<file path="config.mk">
export PLATFORM = ihp-sg13g2
export DESIGN_NAME = axi4_lite_resp_router
export DESIGN_NICKNAME = d
export VERILOG_FILES = /design/src/rtl/axi4_lite_pkg.sv /design/src/rtl/axi4_lite_resp_chan.sv /design/src/rtl/axi4_lite_resp_router.sv
export SDC_FILE = /design/constraint.sdc
export NUM_CORES = 1
export LEC_CHECK = 0
export BUFFER_PORTS_ARGS = -buffer_cell sg13g2_buf_2
export CORE_MARGIN = 17
export CORE_UTILIZATION = 35
export DETAILED_ROUTE_END_ITERATION = 7
export GPL_TIMING_DRIVEN = 0
export PLACE_DENSITY = 0.67
export SYNTH_ARGS = -nofsm -noshare
export SYNTH_HDL_FRONTEND = slang
export SYNTH_SLANG_ARGS = --single-unit
export TNS_END_PERCENT = 10
</file>
<file path="constraint.sdc">
create_clock -name clk -period 2.75 [get_ports clk]
set_input_delay 0.4125 -clock clk [delete_from_list [all_inputs] [get_ports clk]]
set_output_delay 0.4125 -clock clk [all_outputs]
set_load 0.01 [all_outputs]
</file>
<file path="src/rtl/axi4_lite_pkg.sv">
// Shared constants and types for the AXI4-Lite response router.
// Response codes and the per-channel routing FSM state encoding.
package axi4_lite_pkg;

  localparam logic [1:0] RESP_OKAY   = 2'b00;
  localparam logic [1:0] RESP_SLVERR = 2'b10;
  localparam logic [1:0] RESP_DECERR = 2'b11;

  typedef enum logic [2:0] {
    ST_IDLE,
    ST_ROUTE,
    ST_DEC_WAITW,
    ST_DEC_RESP,
    ST_TO_RESP
  } route_state_e;

endpackage

</file>
<file path="src/rtl/axi4_lite_resp_chan.sv">
// One response channel (B or R): route FSM, slave timeout and mux.
// Routed responses pass straight through; local errors are held until ready.
module axi4_lite_resp_chan
  import axi4_lite_pkg::*;
#(
  parameter int SLAVE_NUM      = 2,
  parameter int PAYLOAD_WIDTH  = 0,
  parameter bit NEED_WDATA     = 1'b0,
  parameter int TIMEOUT_CYCLES = 256,
  parameter int IDX_W          = 1,
  localparam int PW =
    (PAYLOAD_WIDTH > 0) ? PAYLOAD_WIDTH : 1
) (
  input  logic                          clk,
  input  logic                          rst_n,
  input  logic                          fire,
  input  logic [SLAVE_NUM-1:0]          sel,
  input  logic [IDX_W-1:0]              sel_idx,
  input  logic                          w_fire,
  input  logic [SLAVE_NUM-1:0]          s_valid,
  input  logic [SLAVE_NUM-1:0][1:0]     s_resp,
  input  logic [SLAVE_NUM-1:0][PW-1:0]  s_data,
  output logic [SLAVE_NUM-1:0]          s_ready,
  output logic                          m_valid,
  output logic [1:0]                    m_resp,
  output logic [PW-1:0]                 m_data,
  input  logic                          m_ready,
  output logic                          busy,
  output logic [IDX_W-1:0]              route_idx,
  output logic                          route_err
);

  localparam int CNT_W = (TIMEOUT_CYCLES > 0) ?
    $clog2(TIMEOUT_CYCLES + 1) : 1;
  localparam logic [CNT_W-1:0] CNT_LAST =
    CNT_W'(TIMEOUT_CYCLES - 1);
  localparam bit TO_EN = (TIMEOUT_CYCLES > 0);

  route_state_e     state;
  logic [CNT_W-1:0] cnt;
  logic             sel_valid;

  assign sel_valid = s_valid[route_idx];
  assign busy      = (state != ST_IDLE);

  // Route FSM: latch target on request, leave on handshake or timeout
  always_ff @(posedge clk) begin
    if (!rst_n) begin
      state     <= ST_IDLE;
      cnt       <= '0;
      route_idx <= '0;
      route_err <= 1'b0;
    end else begin
      unique case (state)
        ST_IDLE: begin
          if (fire) begin
            cnt <= '0;
            if (sel == '0) begin
              route_err <= 1'b1;
              state     <= NEED_WDATA ?
                           ST_DEC_WAITW : ST_DEC_RESP;
            end else begin
              route_idx <= sel_idx;
              route_err <= 1'b0;
              state     <= ST_ROUTE;
            end
          end
        end
        ST_ROUTE: begin
          if (sel_valid && m_ready) begin
            state <= ST_IDLE;
          end else if (!sel_valid && TO_EN) begin
            if (cnt == CNT_LAST) state <= ST_TO_RESP;
            else cnt <= cnt + CNT_W'(1);
          end
        end
        ST_DEC_WAITW: begin
          if (w_fire) state <= ST_DEC_RESP;
        end
        ST_DEC_RESP, ST_TO_RESP: begin
          if (m_ready) begin
            state     <= ST_IDLE;
            route_err <= 1'b0;
          end
        end
        default: state <= ST_IDLE;
      endcase
    end
  end

  // Response mux: slave pass-through or locally generated error
  always_comb begin
    m_valid = 1'b0;
    m_resp  = RESP_OKAY;
    m_data  = '0;
    s_ready = '0;
    unique case (state)
      ST_ROUTE: begin
        m_valid            = sel_valid;
        m_resp             = s_resp[route_idx];
        m_data             = s_data[route_idx];
        s_ready[route_idx] = m_ready;
      end
      ST_DEC_RESP: begin
        m_valid = 1'b1;
        m_resp  = RESP_DECERR;
      end
      ST_TO_RESP: begin
        m_valid = 1'b1;
        m_resp  = RESP_SLVERR;
      end
      default: ;
    endcase
  end

  // Flag handshake misuse; the FSM simply ignores it
  always_ff @(posedge clk) begin
    if (rst_n) begin
      assert (!(fire && busy))
        else $warning("resp_chan: request while busy ignored");
      assert (!(NEED_WDATA && w_fire &&
                state != ST_DEC_WAITW))
        else $warning("resp_chan: stray w_fire ignored");
    end
  end

endmodule

</file>
<file path="src/rtl/axi4_lite_resp_router.sv">
// AXI4-Lite response router: steers slave B/R back to the master.
// One outstanding transaction per direction; busy gates AW/AR ready.
module axi4_lite_resp_router
  import axi4_lite_pkg::*;
#(
  parameter int DATA_WIDTH     = 32,
  parameter int SLAVE_NUM      = 2,
  parameter int TIMEOUT_CYCLES = 256,
  parameter int IDX_W =
    (SLAVE_NUM > 1) ? $clog2(SLAVE_NUM) : 1
) (
  input  logic                                 clk,
  input  logic                                 rst_n,
  input  logic                                 aw_fire,
  input  logic [SLAVE_NUM-1:0]                 aw_slave_sel,
  input  logic [IDX_W-1:0]                     aw_sel_idx,
  input  logic                                 w_fire,
  input  logic                                 ar_fire,
  input  logic [SLAVE_NUM-1:0]                 ar_slave_sel,
  input  logic [IDX_W-1:0]                     ar_sel_idx,
  input  logic [SLAVE_NUM-1:0]                 s_bvalid,
  input  logic [SLAVE_NUM-1:0][1:0]            s_bresp,
  output logic [SLAVE_NUM-1:0]                 s_bready,
  input  logic [SLAVE_NUM-1:0]                 s_rvalid,
  input  logic [SLAVE_NUM-1:0][DATA_WIDTH-1:0] s_rdata,
  input  logic [SLAVE_NUM-1:0][1:0]            s_rresp,
  output logic [SLAVE_NUM-1:0]                 s_rready,
  output logic                                 m_bvalid,
  output logic [1:0]                           m_bresp,
  input  logic                                 m_bready,
  output logic                                 m_rvalid,
  output logic [DATA_WIDTH-1:0]                m_rdata,
  output logic [1:0]                           m_rresp,
  input  logic                                 m_rready,
  output logic                                 wr_busy,
  output logic                                 rd_busy,
  output logic [IDX_W-1:0]                     wr_route_idx,
  output logic                                 wr_route_err
);

  logic [0:0]       b_data_unused;
  logic [IDX_W-1:0] rd_idx_unused;
  logic             rd_err_unused;

  axi4_lite_resp_chan #(
    .SLAVE_NUM      (SLAVE_NUM),
    .PAYLOAD_WIDTH  (0),
    .NEED_WDATA     (1'b1),
    .TIMEOUT_CYCLES (TIMEOUT_CYCLES),
    .IDX_W          (IDX_W)
  ) u_b (
    .clk       (clk),
    .rst_n     (rst_n),
    .fire      (aw_fire),
    .sel       (aw_slave_sel),
    .sel_idx   (aw_sel_idx),
    .w_fire    (w_fire),
    .s_valid   (s_bvalid),
    .s_resp    (s_bresp),
    .s_data    ('0),
    .s_ready   (s_bready),
    .m_valid   (m_bvalid),
    .m_resp    (m_bresp),
    .m_data    (b_data_unused),
    .m_ready   (m_bready),
    .busy      (wr_busy),
    .route_idx (wr_route_idx),
    .route_err (wr_route_err)
  );

  axi4_lite_resp_chan #(
    .SLAVE_NUM      (SLAVE_NUM),
    .PAYLOAD_WIDTH  (DATA_WIDTH),
    .NEED_WDATA     (1'b0),
    .TIMEOUT_CYCLES (TIMEOUT_CYCLES),
    .IDX_W          (IDX_W)
  ) u_r (
    .clk       (clk),
    .rst_n     (rst_n),
    .fire      (ar_fire),
    .sel       (ar_slave_sel),
    .sel_idx   (ar_sel_idx),
    .w_fire    (1'b0),
    .s_valid   (s_rvalid),
    .s_resp    (s_rresp),
    .s_data    (s_rdata),
    .s_ready   (s_rready),
    .m_valid   (m_rvalid),
    .m_resp    (m_rresp),
    .m_data    (m_rdata),
    .m_ready   (m_rready),
    .busy      (rd_busy),
    .route_idx (rd_idx_unused),
    .route_err (rd_err_unused)
  );

endmodule

</file>
<file path="ihp-sg13g2_excerpts/config.mk">
# Excerpt of ihp-sg13g2/config.mk
# The design's config.mk overrides what is set with ?=.
export DONT_USE_CELLS += \
sg13g2_lgcp_1 \
sg13g2_sighold \
sg13g2_slgcp_1 \
sg13g2_dfrbp_2
export MIN_ROUTING_LAYER    ?= Metal2
export MAX_ROUTING_LAYER    ?= Metal5
</file>
<file path="ihp-sg13g2_excerpts/tech.lef">
# Excerpt of ihp-sg13g2/lef/sg13g2_tech.lef
LAYER Metal1
  TYPE ROUTING ;
  DIRECTION HORIZONTAL ;
  PITCH 0.42 ;
  WIDTH 0.16 ;
END Metal1
LAYER Metal2
  TYPE ROUTING ;
  DIRECTION VERTICAL ;
  PITCH 0.48 ;
  WIDTH 0.20 ;
END Metal2
LAYER Metal3
  TYPE ROUTING ;
  DIRECTION HORIZONTAL ;
  PITCH 0.42 ;
  WIDTH 0.20 ;
END Metal3
LAYER Metal4
  TYPE ROUTING ;
  DIRECTION VERTICAL ;
  PITCH 0.48 ;
  WIDTH 0.20 ;
END Metal4
LAYER Metal5
  TYPE ROUTING ;
  DIRECTION HORIZONTAL ;
  PITCH 0.42 ;
  WIDTH 0.20 ;
END Metal5
# Excerpt of ihp-sg13g2/lef/sg13g2_stdcell.lef
SITE CoreSite
  CLASS CORE ;
  SIZE 0.48 BY 3.78 ;
END CoreSite
</file>
<file path="ihp-sg13g2_excerpts/setRC.tcl">
# Excerpt of ihp-sg13g2/setRC.tcl
# kohm/um and pF/um, for estimates until the routed wires are extracted.
set_layer_rc -layer Metal2 -resistance 2.53519E-03 -capacitance 1.69121E-04
set_layer_rc -layer Metal3 -resistance 1.54329E-03 -capacitance 1.82832E-04
set_layer_rc -layer Metal4 -resistance 6.31424E-04 -capacitance 1.66454E-04
set_layer_rc -layer Metal5 -resistance 6.84051E-04 -capacitance 8.57431E-05
set_wire_rc -signal -resistance 2.07259E-03 -capacitance 1.73072E-04
set_wire_rc -clock -resistance 2.48603E-03 -capacitance 1.44812E-04
</file>
<file path="ihp-sg13g2_excerpts/cells.lib">
/* Excerpt of the cell library that the flow read, with its values unchanged. It holds, for a
   selection of cell families, the type with the most instances after synthesis (run 1). Some cells
   of the worst setup path after synthesis (run 1) are included. Some of that path's arcs have their
   delay table, with only the index points near the path's slews and loads. Further tables are
   examples, with their first few index points only. Other cells, attributes and tables are omitted.
   */
/* ihp-sg13g2/lib/sg13g2_stdcell_typ_1p20V_25C.lib */
library (sg13g2_stdcell_typ_1p20V_25C) {
  delay_model : table_lookup;
  capacitive_load_unit (1,pf);
  leakage_power_unit : "1pW";
  time_unit : "1ns";
  voltage_unit : "1V";
  nom_temperature : 25;
  nom_voltage : 1.2;
  operating_conditions (sg13g2_stdcell_typ_1p20V_25C) {
    process : 1;
    temperature : 25;
    voltage : 1.2;
  }
  power_lut_template (POWER_7x7ds1) {
    variable_1 : input_transition_time;
    variable_2 : total_output_net_capacitance;
  }
  lu_table_template (TIMING_DELAY_7x7ds1) {
    variable_1 : input_net_transition;
    variable_2 : total_output_net_capacitance;
  }
  cell (sg13g2_a21oi_1) {
    area : 9.072;
    cell_leakage_power : 114.477;
    pin (Y) {
      direction : "output";
      function : "!((A1*A2)+B1)";
      internal_power () {
        related_pin : "B1";
        rise_power (POWER_7x7ds1) {
          index_1 ("0.0186, 0.0966, 0.174");
          index_2 ("0.001, 0.0234");
          values ( \
            "0.00220478, 0.00264468", \
            "0.00214634, 0.00240001", \
            "0.00229774, 0.00232475" \
          );
        }
      }
    }
    pin (A1) {
      direction : "input";
      capacitance : 0.00301392;
    }
    pin (A2) {
      direction : "input";
      capacitance : 0.00304949;
    }
    pin (B1) {
      direction : "input";
      capacitance : 0.00287829;
    }
  }
  cell (sg13g2_and2_1) {
    area : 9.072;
    cell_leakage_power : 137.61;
    pin (X) {
      direction : "output";
      function : "(A*B)";
    }
    pin (A) {
      direction : "input";
      capacitance : 0.00254256;
    }
    pin (B) {
      direction : "input";
      capacitance : 0.00253612;
    }
  }
  cell (sg13g2_buf_1) {
    area : 7.2576;
    pin (X) {
      direction : "output";
      function : "A";
      timing () {
        related_pin : "A";
        timing_sense : positive_unate;
        timing_type : combinational;
        cell_fall (TIMING_DELAY_7x7ds1) {
          index_1 ("0.0186, 0.0966, 0.174");
          index_2 ("0.0234, 0.039");
          values ( \
            "0.107891, 0.142774", \
            "0.142136, 0.177085", \
            "0.163464, 0.198522" \
          );
        }
      }
    }
    pin (A) {
      direction : "input";
      capacitance : 0.00226339;
    }
  }
  cell (sg13g2_dfrbpq_1) {
    area : 48.9888;
    pin (Q) {
      direction : "output";
      function : "IQ";
      timing () {
        related_pin : "CLK";
        timing_sense : non_unate;
        timing_type : rising_edge;
        cell_rise (TIMING_DELAY_7x7ds1) {
          index_1 ("0.0186, 0.0966, 0.174");
          index_2 ("0.001, 0.0234, 0.039");
          values ( \
            "0.156312, 0.221556, 0.264872", \
            "0.193883, 0.259702, 0.303134", \
            "0.219552, 0.28525, 0.328671" \
          );
        }
      }
    }
    pin (CLK) {
      direction : "input";
      capacitance : 0.00276968;
    }
    pin (D) {
      direction : "input";
      capacitance : 0.00141962;
    }
    pin (RESET_B) {
      direction : "input";
      capacitance : 0.00508666;
    }
    ff (IQ,IQN) {
      clear : "RESET_B'";
      clocked_on : "CLK";
      next_state : "D";
    }
  }
  cell (sg13g2_nand2b_1) {
    area : 9.072;
    pin (Y) {
      direction : "output";
      function : "!(!A_N*B)";
      timing () {
        related_pin : "B";
        timing_sense : negative_unate;
        timing_type : combinational;
        cell_fall (TIMING_DELAY_7x7ds1) {
          index_1 ("0.0966, 0.174, 0.3294");
          index_2 ("0.001, 0.0234, 0.039");
          values ( \
            "0.0611691, 0.167966, 0.232847", \
            "0.0754259, 0.198831, 0.266945", \
            "0.0940075, 0.24977, 0.326231" \
          );
        }
      }
    }
    pin (A_N) {
      direction : "input";
      capacitance : 0.00224218;
    }
    pin (B) {
      direction : "input";
      capacitance : 0.00302537;
    }
  }
  cell (sg13g2_nor2_1) {
    area : 7.2576;
    cell_leakage_power : 82.9235;
    pin (Y) {
      direction : "output";
      function : "!(A+B)";
      timing () {
        related_pin : "A";
        timing_sense : negative_unate;
        timing_type : combinational;
        cell_rise (TIMING_DELAY_7x7ds1) {
          index_1 ("0.0966, 0.174");
          index_2 ("0.001, 0.0234, 0.039");
          values ( \
            "0.0656106, 0.20404, 0.294121", \
            "0.078468, 0.231196, 0.322426" \
          );
        }
      }
    }
    pin (A) {
      direction : "input";
      capacitance : 0.00304068;
    }
    pin (B) {
      direction : "input";
      capacitance : 0.00291906;
    }
  }
  cell (sg13g2_nor2b_1) {
    area : 9.072;
    pin (Y) {
      direction : "output";
      function : "!(A+!B_N)";
      timing () {
        related_pin : "B_N";
        timing_sense : positive_unate;
        timing_type : combinational;
        cell_rise (TIMING_DELAY_7x7ds1) {
          index_1 ("0.0186, 0.0966, 0.174");
          index_2 ("0.001, 0.0234");
          values ( \
            "0.0718906, 0.203199", \
            "0.105429, 0.236985", \
            "0.126989, 0.258726" \
          );
        }
      }
    }
    pin (A) {
      direction : "input";
      capacitance : 0.00292348;
    }
    pin (B_N) {
      direction : "input";
      capacitance : 0.00226593;
    }
  }
}
</file>
# Cells and area after synthesis (run 1), for the excerpt's cell types
# synth_cells_by_type
lib_cell	count	total_area_um2
a21oi_1	57	517.1
nor2_1	52	377.4
and2_1	43	390.1
dfrbpq_1	27	1322.7
buf_1	16	116.1
nand2b_1	11	99.8
nor2b_1	2	18.1
other types (24)	138	1409.7
total	346	4251.0

# Cell delays on the worst setup path before layout (run 1)
# OpenSTA, ideal clock, no wires.
# synth_path_start
kind	flip-flop to output port
launch_clock_arrival_ns	0.0000
# synth_arcs
lib_cell	pins	edge_in_out	input_transition_ns	output_load_pF	cell_delay_ns	out_arrival_ns
dfrbpq_1	CLK to Q	rise to rise	0.0000	0.0145	0.1866	0.1866
nor2b_1	B_N to Y	rise to rise	0.0690	0.0130	0.1642	0.3508
nand2b_1	B to Y	rise to fall	0.1311	0.0050	0.0881	0.4389
buf_1	A to X	fall to fall	0.0553	0.0274	0.1330	0.5719
buf_1	A to X	fall to fall	0.0920	0.0307	0.1564	0.7284
nor2_1	A to Y	fall to rise	0.1020	0.0100	0.1225	0.8509
# synth_path_end
arrival_time_ns	0.8509
required_time_ns	2.3375
slack_ns	1.4866

==> results.json, run 1 <==
{
  "ant_nets": 0,
  "finalWirelength_um": 12100,
  "cp_slowest_cell": "dfrbpq_1",
  "slew_viol_final": 0,
  "worst_ir_drop_vdd_mv": 1.94,
  "min_period_ns": 1.95,
  "leakage_nw": 382,
  "dr_wl_metal3_um": 4830,
  "overflow": 0,
  "area_delta_synth_final_pct": 38.1,
  "clk_latency_ns": 0.20,
  "cts_buffers": 5,
  "htree_levels": 2,
  "dieHeight_um": 144,
  "cp.required_ns": 2.34,
  "drc_errors": 0,
  "wl_metal2_um": 6840,
  "start_kind": "flip-flop",
  "hpwlAfterDp_um": 10500,
  "ctsHoldBuffers": 0,
  "start_util": 0.365,
  "die_x_um": 144,
  "final_common_cell": "buf_2",
  "grt_pass1_vias": 2805,
  "final.setup.tns_ns": 0,
  "drtPass1Iterations": 4,
  "antenna_found_initial": 0,
  "seqPwrFrac": 0.573,
  "p_sw_mw": 0.226,
  "setup.worst_path.start": "u_r.state[1]$_SDFFE_PN0P_",
  "cts_resized": 0,
  "routedWlPerCell_um": 22.8,
  "crit_type": "reg2out",
  "pwr-share-comb": 0.266,
  "power_mw": 0.959,
  "gp_congestion": 0.629,
  "io_buffers": 134,
  "rsz0062_at_grt": "no",
  "taps": 0,
  "synth_cell_types": 31,
  "coreArea_um2": 11600,
  "final_cell_mix": "136 x buf_2, 57 x a21oi_1, 52 x nor2_1",
  "grt_max_degree": 9,
  "first_iter_violations": 177,
  "status": "finished clean",
  "grt_pass1_wl_um": 18800,
  "viasPerCell": 5.55,
  "min_path_type": "reg2reg",
  "power_density_nw_per_um2": 163,
  "syn_area_um2": 4250,
  "hold_start": "u_b.cnt[8]$_SDFFE_PN0P_",
  "finalHoldViolations": 0,
  "metal4_length_um": 462,
  "power_switching_share": 0.236,
  "crit_chain": "buf_8 -> buf_1 -> nand2b_1 -> buf_1 -> buf_1 -> buf_1 -> buf_1 -> nor2_1 -> buf_2",
  "nets": 621,
  "cp_max_fo": 8,
  "maxCapViolations": 0,
  "synth_top_area_cell": "dfrbpq_1",
  "worst_pin_slew_ns": 0.328,
  "setup_viol_count_final": 0,
  "fanout_violations": 0,
  "io_pins": 135,
  "diodes": 0,
  "cts_tree": "done",
  "clk_path_buf_depth": 2,
  "crit_buf_inv": 7,
  "skew_ns": 0.00503,
  "dieArea_um2": 20800,
  "crit_family": "buffers and inverters",
  "drive_above_1_share": 0.279,
  "yosysSeqAreaShare": 0.311,
  "cts-root-buf": "buf_4",
  "grtUsageTotal": 0.0773,
  "num_vias": 2948,
  "synth_area_per_cell_um2": 12.3,
  "worstPathArrival_ns": 1.54,
  "numClockSinks": 27,
  "path_common_cell": "buf_1",
  "path_clk_slew_ns": 0.05,
  "timing.rr.start": "u_b.route_idx$_SDFFE_PN0P_",
  "yosys-top-cells-area": "dfrbpq_1 31%, a21oi_1 12%, and2_1 9.2%",
  "ys_warn_count": 1,
  "rows": 28,
  "crit_path_max_incr_delay_ns": 0.20,
  "highest_layer": "Metal4",
  "p_int_mw": 0.732,
  "post-cts-setup-buffers": 0,
  "layout_worst_path_cycle_share": 0.709,
  "slew_headroom": 0.869,
  "fmax_mhz": 513,
  "ys_seq_elements": 27,
  "syn_inst": 346,
  "p_clk_frac": 0.161,
  "synth_top_area_frac": 0.311,
  "cp-end-kind": "output port"
}
==> state kept, by name, summed over array words and instances, names as in the netlist <==
signal         flops
u_b.cnt            9
u_r.cnt            9
u_b.state          3
u_r.state          3
u_b.route_err      1
u_b.route_idx      1
u_r.route_idx      1
==> tightest hold or removal path: stages (launching register included) <==
cell and delay, ns:
dfrbpq_1 0.19, nand2_1 0.04, a21oi_1 0.03
==> synth_stat cells <==
library cell and n:
a21o_1 3, a21oi_1 57, a221oi_1 3, a22oi_1 3, and2_1 43, and3_1 5, buf_1 16, buf_2 2
buf_8 2, dfrbpq_1 27, inv_1 18, mux2_1 9, mux2_2 1, nand2_1 18, nand2_2 1, nand2b_1 11
nand3_1 13, nand3b_1 5, nand4_1 8, nor2_1 52, nor2b_1 2, nor2b_2 1, nor3_1 12, nor3_2 1
nor4_1 3, nor4_2 1, o21ai_1 19, or2_1 4, or3_1 3, or4_1 2, tiehi 1
==> path summary, 6_finish.rpt <==
kind | to | slack (ns) | depth (start not counted)
setup / recovery | m_rdata[0] | 0.80 | 9
hold / removal | u_b.cnt[8]$_SDFFE_PN0P_ | 0.28 | 2
setup reg to reg | u_b.cnt[1]$_SDFFE_PN0P_ | 1.36 | 7
hold reg to reg | u_b.cnt[8]$_SDFFE_PN0P_ | 0.28 | 2
==> logic make-up (layout without fill, tap and decap cells) <==
group | count (synthesis) | count (layout) | share of synthesized area
buffers and inverters | 38 | 197 | 0.0657
flip-flops | 27 | 27 | 0.311
multiplexers | 10 | 10 | 0.0431
AO/OA/AOI/OAI | 85 | 85 | 0.189
other | 1 | 27 | 0.00171
AND/OR/NAND/NOR | 185 | 185 | 0.389
==> metrics by stage <==
stage	utilization	setup WS [ns]	cells	cell area [um^2]	hold WS, ns
2_1_floorplan	-	1.49	372	4440	0.246
3_3_place_gp	0.486	1.23	506	5660	0.265
3_5_place_dp	0.498	1.02	525	5790	0.275
4_1_cts	0.505	0.789	531	5870	0.290
5_1_grt	0.505	0.637	531	5870	0.304
6_report	0.505	0.801	531	5870	0.283
==> routing by layer <==
layer,GRT usage,up-vias
Metal5,0,-
Metal4,0,0
Metal3,0.110,94
Metal2,0.213,1305
Metal1,-,1549
==> power by group through the flow <==
| stage | Clock (mW) | Combinational (mW) | Sequential, mW |
|---|---|---|---|
| 3_5_place_dp | 0 | 0.255 | 0.557 |
| 2_1_floorplan | 0 | 0.141 | 0.555 |
| 3_3_place_gp | 0 | 0.241 | 0.556 |
| 5_1_grt | 0.175 | 0.283 | 0.549 |
| 4_1_cts | 0.161 | 0.256 | 0.549 |
| 6_report | 0.155 | 0.255 | 0.549 |
==> final cells by class <==
type | instances | area, um^2
Multi-Input combinational cell | 280 | 2640
Fill cell | 736 | 5760
Timing Repair Buffer | 153 | 1350
Clock buffer | 5 | 72.6
Sequential cell | 27 | 1320
Clock inverter | 1 | 5.44
Inverter | 18 | 98.0
Buffer | 20 | 181
Tie cell | 27 | 196
Power figures use the tool's default switching activity.
==> run 2, diff against run 1 <==
--- a/config.mk
+++ b/config.mk
@@ -5,12 +5,13 @@
 export SDC_FILE = /design/constraint.sdc
 export NUM_CORES = 1
 export LEC_CHECK = 0
+export ABC_AREA = 1
 export BUFFER_PORTS_ARGS = -buffer_cell sg13g2_buf_2
 export CORE_MARGIN = 17
 export CORE_UTILIZATION = 35
 export DETAILED_ROUTE_END_ITERATION = 7
 export GPL_TIMING_DRIVEN = 0
-export PLACE_DENSITY = 0.67
+export PLACE_DENSITY = 0.71
 export SYNTH_ARGS = -nofsm -noshare
 export SYNTH_HDL_FRONTEND = slang
 export SYNTH_SLANG_ARGS = --single-unit
==> constraint.sdc (replaced) <==
create_clock -name clk -period 1.7 [get_ports clk]
set_input_delay 0.255 -clock clk [delete_from_list [all_inputs] [get_ports clk]]
set_output_delay 0.255 -clock clk [all_outputs]
set_load 0.01 [all_outputs]
==> results.json, run 2 <==
{
  "reg2reg_to": "u_r.cnt[5]$_SDFFE_PN0P_",
  "io_pins": 135,
  "grtUsageTotal": 0.0738,
  "multi_input_area_um2": 2370,
  "seqPwrFrac": 0.475,
  "crit_path_max_incr_delay_ns": 0.20,
  "yosys-top-cells-area": "dfrbpq_1 33%, nand2_1 17%, a21oi_1 14%",
  "overflow": 0,
  "gp_congestion": 0.572,
  "numClockSinks": 27,
  "first_iter_violations": 107,
  "finalWirelength_um": 11500,
  "rsz0062_at_grt": "yes",
  "metal4_length_um": 98,
  "timing.final.ws_setup_ns": 0.144,
  "min_path_type": "in2reg",
  "fanout_violations": 0,
  "cp-endpoint": "m_rdata[8]",
  "min_period_ns": 1.56,
  "finalHoldViolations": 0,
  "coreArea_um2": 10900,
  "p_int_mw": 1.44,
  "hpwlAfterDp_um": 9760,
  "fmax_mhz": 643,
  "crit_chain": "inv_1 -> nor2_2 -> inv_2 -> nor2_2 -> inv_1 -> buf_1 -> buf_4 -> buf_1 -> buf_2 -> a21oi_1 -> buf_2",
  "clk_path_buf_depth": 2,
  "grt_pass1_wl_um": 16900,
  "antenna_found_initial": 0,
  "start_kind": "flip-flop",
  "ys_seq_elements": 27,
  "dieArea_um2": 19900,
  "regToRegSetupSlack_ns": 0.15,
  "wl_metal2_um": 5900,
  "yosys-top-cells-count": "95 x nand2_1, 60 x a21oi_1, 37 x inv_1",
  "pwr-share-comb": 0.409,
  "p_clk_frac": 0.116,
  "synth_top_area_cell": "dfrbpq_1",
  "seqCellArea_um2": 1320,
  "clk_latency_ns": 0.20,
  "diodes": 0,
  "synth_area_per_cell_um2": 11.2,
  "largestRegisters": "u_b.cnt x9, u_r.cnt x9",
  "cts-root-buf": "buf_4",
  "nets": 640,
  "power_density_nw_per_um2": 378,
  "dieHeight_um": 141,
  "synth_cell_types": 19,
  "timing.rr.start": "u_r.cnt[0]$_SDFFE_PN0P_",
  "area_delta_synth_final_pct": 42.1,
  "syn_area_um2": 4020,
  "cp_max_fo": 8,
  "setup.worst_path.start": "u_r.state[0]$_SDFFE_PN0P_",
  "worst_pin_slew_ns": 0.273,
  "slew_viol_final": 0,
  "leakage_nw": 340,
  "final_common_cell": "buf_2",
  "drive_above_1_share": 0.298,
  "slew_headroom": 0.891,
  "worst_ir_drop_vdd_mv": 5.36,
  "final_cell_mix": "142 x buf_2, 95 x nand2_1, 60 x a21oi_1",
  "start_util": 0.369,
  "cts_tree": "done",
  "synth_ff_type": "dfrbpq_1",
  "crit_type": "reg2out",
  "status": "finished clean",
  "dr_wl_metal3_um": 5460,
  "finish.instance_area_um2": 5710,
  "skew_ns": 0.00392,
  "grt_pass1_vias": 2749,
  "ff2ff_path_depth": 9,
  "taps": 0,
  "viasPerCell": 5.05,
  "num_vias": 2777,
  "die_x_um": 141,
  "ant_nets": 0,
  "syn_inst": 360,
  "maxCapViolations": 0,
  "p_sw_mw": 0.717,
  "cp.required_ns": 1.44,
  "cp_slowest_cell": "dfrbpq_1",
  "ys_warn_count": 1,
  "yosysMostFrequentCell": "nand2_1",
  "cp-end-kind": "output port",
  "layout_worst_path_cycle_share": 0.915,
  "setup_viol_count_final": 0,
  "dp_slack_ns": 0.0624,
  "final.setup.tns_ns": 0,
  "drtPass1Iterations": 4,
  "drc_errors": 0,
  "fill_cells": 706,
  "grt_max_degree": 9,
  "dpl_cell_area_um2": 5560,
  "synth_top_area_frac": 0.329,
  "cts_buffers": 5,
  "routedWlPerCell_um": 20.8,
  "path_clk_slew_ns": 0.05,
  "worstPathArrival_ns": 1.30,
  "power_switching_share": 0.333,
  "yosysSeqAreaShare": 0.329,
  "htree_levels": 2,
  "io_buffers": 134,
  "rows": 27
}
[run 2: changes by cell type in the layout (fill, tap and decap cells not counted), sizes merged, moves of 10 or more]
cell / delta
nand2: +82
nand3: +12
inv: +20
and2: -42
mux2: -10
nor2: -21
[run 2: what timing repair did]
| action | 4_1_cts | 5_1_grt |
|---|---|---|
| pin swaps | 0 | 2 |
| hold buffers | 0 | 0 |
| setup endpoints to repair | 24 | 39 |
| resized for setup | 2 | 12 |
| setup buffers | 0 | 5 |
| cloned | 0 | 0 |
[run 2: metrics by stage]
step / hold WS, ns / power (mW) / cells / utilization
3_5_place_dp: 0.282 / 1.91 / 539 / 0.511
6_report: 0.220 / 2.16 / 550 / 0.525
3_3_place_gp: 0.281 / 1.85 / 520 / 0.498
2_1_floorplan: 0.267 / 1.57 / 386 / -
4_1_cts: 0.212 / 2.16 / 545 / 0.519
5_1_grt: 0.226 / 2.30 / 550 / 0.525
[run 2: critical path: cells and delay by family (launching register included)]
family	cells	cell delay [ns]
and+or+nand+nor	2	0.15
DFF	1	0.20
AOI/OAI and AO/OA	1	0.08
buffers and inverters	8	0.65
[run 2: routing by layer]
metal | track usage | vias to the layer above | share of wire
Metal5 | 0 | - | 0
Metal1 | - | 1547 | -
Metal4 | 0 | 0 | 0.0086
Metal3 | 0.123 | 24 | 0.48
Metal2 | 0.178 | 1206 | 0.51
[run 2: worst min path at each step]
stage,startpoint,end,cells past startpoint
2_1_floorplan,u_r.cnt[8]$_SDFFE_PN0P_,u_r.cnt[8]$_SDFFE_PN0P_,2
3_3_place_gp,u_r.cnt[8]$_SDFFE_PN0P_,u_r.cnt[8]$_SDFFE_PN0P_,2
3_5_place_dp,u_r.cnt[8]$_SDFFE_PN0P_,u_r.cnt[8]$_SDFFE_PN0P_,2
4_1_cts,ar_sel_idx,u_r.route_idx$_SDFFE_PN0P_,3
5_1_grt,ar_sel_idx,u_r.route_idx$_SDFFE_PN0P_,3
6_report,ar_sel_idx,u_r.route_idx$_SDFFE_PN0P_,3
[run 2: logic make-up (layout without fill, tap and decap cells)]
| group | count (synthesis) | in the layout | share of synthesized area |
|---|---|---|---|
| AND/OR/NAND/NOR | 196 | 196 | 0.396 |
| AO/OA/AOI/OAI | 83 | 83 | 0.192 |
| buffers and inverters | 53 | 217 | 0.0809 |
| flip-flops | 27 | 27 | 0.329 |
| other | 1 | 27 | 0.00181 |
[run 2: layout make-up]
class                      count  area share
buffer                        15      0.0203
clock buffer                   5      0.0127
clock inverter                 1    0.000954
inverter                      38      0.0369
multi-input combinational    279       0.416
sequential                    27       0.232
tie                           27      0.0343
timing repair buffer         158       0.247
[run 2: power groups by stage]
stage	sequential [mW]	combinational, mW	clock, mW
finish	1.02	0.881	0.250
global route	1.03	0.991	0.277
CTS	1.02	0.876	0.260
detailed placement	1.04	0.868	0
global placement	1.04	0.811	0
floorplan	1.03	0.536	0
==> run 3, diff against run 2 <==
--- a/config.mk
+++ b/config.mk
@@ -12,6 +12,7 @@
 export DETAILED_ROUTE_END_ITERATION = 7
 export GPL_TIMING_DRIVEN = 0
 export PLACE_DENSITY = 0.71
+export SETUP_SLACK_MARGIN = 0.5
 export SYNTH_ARGS = -nofsm -noshare
 export SYNTH_HDL_FRONTEND = slang
 export SYNTH_SLANG_ARGS = --single-unit
==> results.json, run 3 (same netlist as run 2, synthesis figures left out) <==
{
  "status": "finished clean",
  "drtPass1Iterations": 4,
  "antenna_found_initial": 0,
  "area_delta_synth_final_pct": 64.8,
  "ff2ff_path_depth": 17,
  "pwr-share-comb": 0.459,
  "io_pins": 135,
  "ant_nets": 0,
  "p_sw_mw": 0.778,
  "io_buffers": 134,
  "overflow": 0,
  "dpl_cell_area_um2": 5560,
  "path_clk_slew_ns": 0.05,
  "timing.rr.start": "u_r.state[0]$_SDFFE_PN0P_",
  "grt_max_degree": 9,
  "fill_cells": 628,
  "worst_ir_drop_vdd_mv": 6.11,
  "hpwlAfterDp_um": 9780,
  "cts_buffers": 5,
  "cts-root-buf": "buf_4",
  "power_switching_share": 0.330,
  "regToRegSetupSlack_ns": 0.30,
  "clk_path_buf_depth": 2,
  "diodes": 0,
  "slew_headroom": 0.920,
  "grt_pass1_vias": 2979,
  "largestRegisters": "u_b.cnt x9, u_r.cnt x9",
  "htree_levels": 2,
  "rsz0062_at_grt": "yes",
  "setup_viol_count_final": 0,
  "dieArea_um2": 19900,
  "cp_max_fo": 3,
  "setup.worst_path.start": "u_r.state[0]$_SDFFE_PN0P_",
  "cp.required_ns": 1.78,
  "numClockSinks": 27,
  "leakage_nw": 304,
  "grt_pass1_wl_um": 19200,
  "crit_type": "reg2reg",
  "finalHoldViolations": 0,
  "final.setup.tns_ns": 0,
  "start_kind": "flip-flop",
  "clk_latency_ns": 0.20,
  "seqPwrFrac": 0.436,
  "skew_ns": 0.00606,
  "routedWlPerCell_um": 21.5,
  "worst_pin_slew_ns": 0.201,
  "rows": 27,
  "grtUsageTotal": 0.0839,
  "viasPerCell": 5.14,
  "drive_above_1_share": 0.364,
  "dieHeight_um": 141,
  "slew_viol_final": 0,
  "layout_worst_path_cycle_share": 0.825,
  "finish.instance_area_um2": 6620,
  "fmax_mhz": 713,
  "taps": 0,
  "maxCapViolations": 0,
  "cp-endpoint": "u_r.cnt[2]$_SDFFE_PN0P_",
  "worstPathArrival_ns": 1.48,
  "coreArea_um2": 10900,
  "multi_input_area_um2": 2530,
  "p_clk_frac": 0.105,
  "final_common_cell": "buf_2",
  "utilization": 0.609,
  "min_path_type": "in2reg",
  "reg2reg_to": "u_r.cnt[2]$_SDFFE_PN0P_",
  "num_vias": 3065,
  "power_density_nw_per_um2": 357,
  "dp_slack_ns": 0.0971,
  "gp_congestion": 0.571,
  "dp.cells": 539,
  "fanout_violations": 0,
  "drc_errors": 0,
  "layout.cells.non_filler": 596,
  "seqCellArea_um2": 1330,
  "die_x_um": 141,
  "finalWirelength_um": 12800,
  "ctsHoldBuffers": 0,
  "cp-end-kind": "flip-flop",
  "nets": 686,
  "first_iter_violations": 168,
  "cts_tree": "done",
  "final_cell_mix": "141 x buf_2, 95 x nand2_1, 58 x buf_1",
  "min_period_ns": 1.40,
  "timing.final.ws_setup_ns": 0.297,
  "start_util": 0.369,
  "p_int_mw": 1.58
}
==> run 3: cell types whose count changed in the layout (fill, tap and decap cells not counted), moves of 6 or more <==
cell	before	now
buf_1	29	58
a21oi_1	60	37
a21oi_2	0	23
buf_8	0	10
buf_16	0	6
==> run 3: worst min path at each step <==
stage | start | end | slack (ns) | cells past startpoint
2_1_floorplan | u_r.cnt[8]$_SDFFE_PN0P_ | u_r.cnt[8]$_SDFFE_PN0P_ | 0.27 | 2
3_3_place_gp | u_r.cnt[6]$_SDFFE_PN0P_ | u_r.cnt[6]$_SDFFE_PN0P_ | 0.28 | 2
3_5_place_dp | u_r.cnt[8]$_SDFFE_PN0P_ | u_r.cnt[8]$_SDFFE_PN0P_ | 0.28 | 2
4_1_cts | ar_sel_idx | u_r.route_idx$_SDFFE_PN0P_ | 0.22 | 3
5_1_grt | ar_sel_idx | u_r.route_idx$_SDFFE_PN0P_ | 0.23 | 3
6_report | ar_sel_idx | u_r.route_idx$_SDFFE_PN0P_ | 0.22 | 3
==> run 3: power groups by stage <==
stage	registers (mW)	logic, mW	clock network [mW]
floorplan	1.03	0.536	0
global placement	1.04	0.811	0
detailed placement	1.04	0.870	0
CTS	1.03	1.01	0.254
global route	1.04	1.20	0.277
finish	1.03	1.08	0.247
==> run 3: stage by stage <==
step | hold slack (ns) | power [mW]
floorplan | 0.267 | 1.57
global placement | 0.281 | 1.85
detailed placement | 0.283 | 1.91
CTS | 0.221 | 2.29
global route | 0.227 | 2.52
finish | 0.225 | 2.36
==> run 3: critical path: stages (launching register included) <==
cell and delay (ns):
dfrbpq_2 0.19, inv_2 0.03, nor2_2 0.06, inv_2 0.04, nor2_2 0.07, buf_1 0.08
buf_1 0.06, buf_1 0.06, buf_1 0.06, buf_2 0.07, buf_1 0.07, buf_1 0.07
buf_1 0.06, buf_1 0.06, buf_2 0.08, buf_1 0.07, nand3_1 0.07, a21oi_1 0.08
==> run 3: metal layers <==
metal   wire length [um]  vias to the layer above  global-route usage
Metal4               283                        0                   0
Metal1                 -                     1649                   -
Metal3              5770                       67               0.130
Metal2              6780                     1349               0.215
Metal5                 0                        -                   0
==> run 3: final cells by class <==
type	count	area share
multi-input cells	279	0.382
repair buffers	204	0.303
flip-flops and latches	27	0.201
plain buffers	15	0.0395
inverters	38	0.0329
tie cells	27	0.0296
clock buffers	5	0.0110
clock inverters	1	0.000822
==> run 3: what timing repair did <==
action | CTS | global route
setup buffers | 41 | 10
pin swaps | 9 | 10
gates resized for setup | 81 | 16
endpoints found under the setup margin | 66 | 68
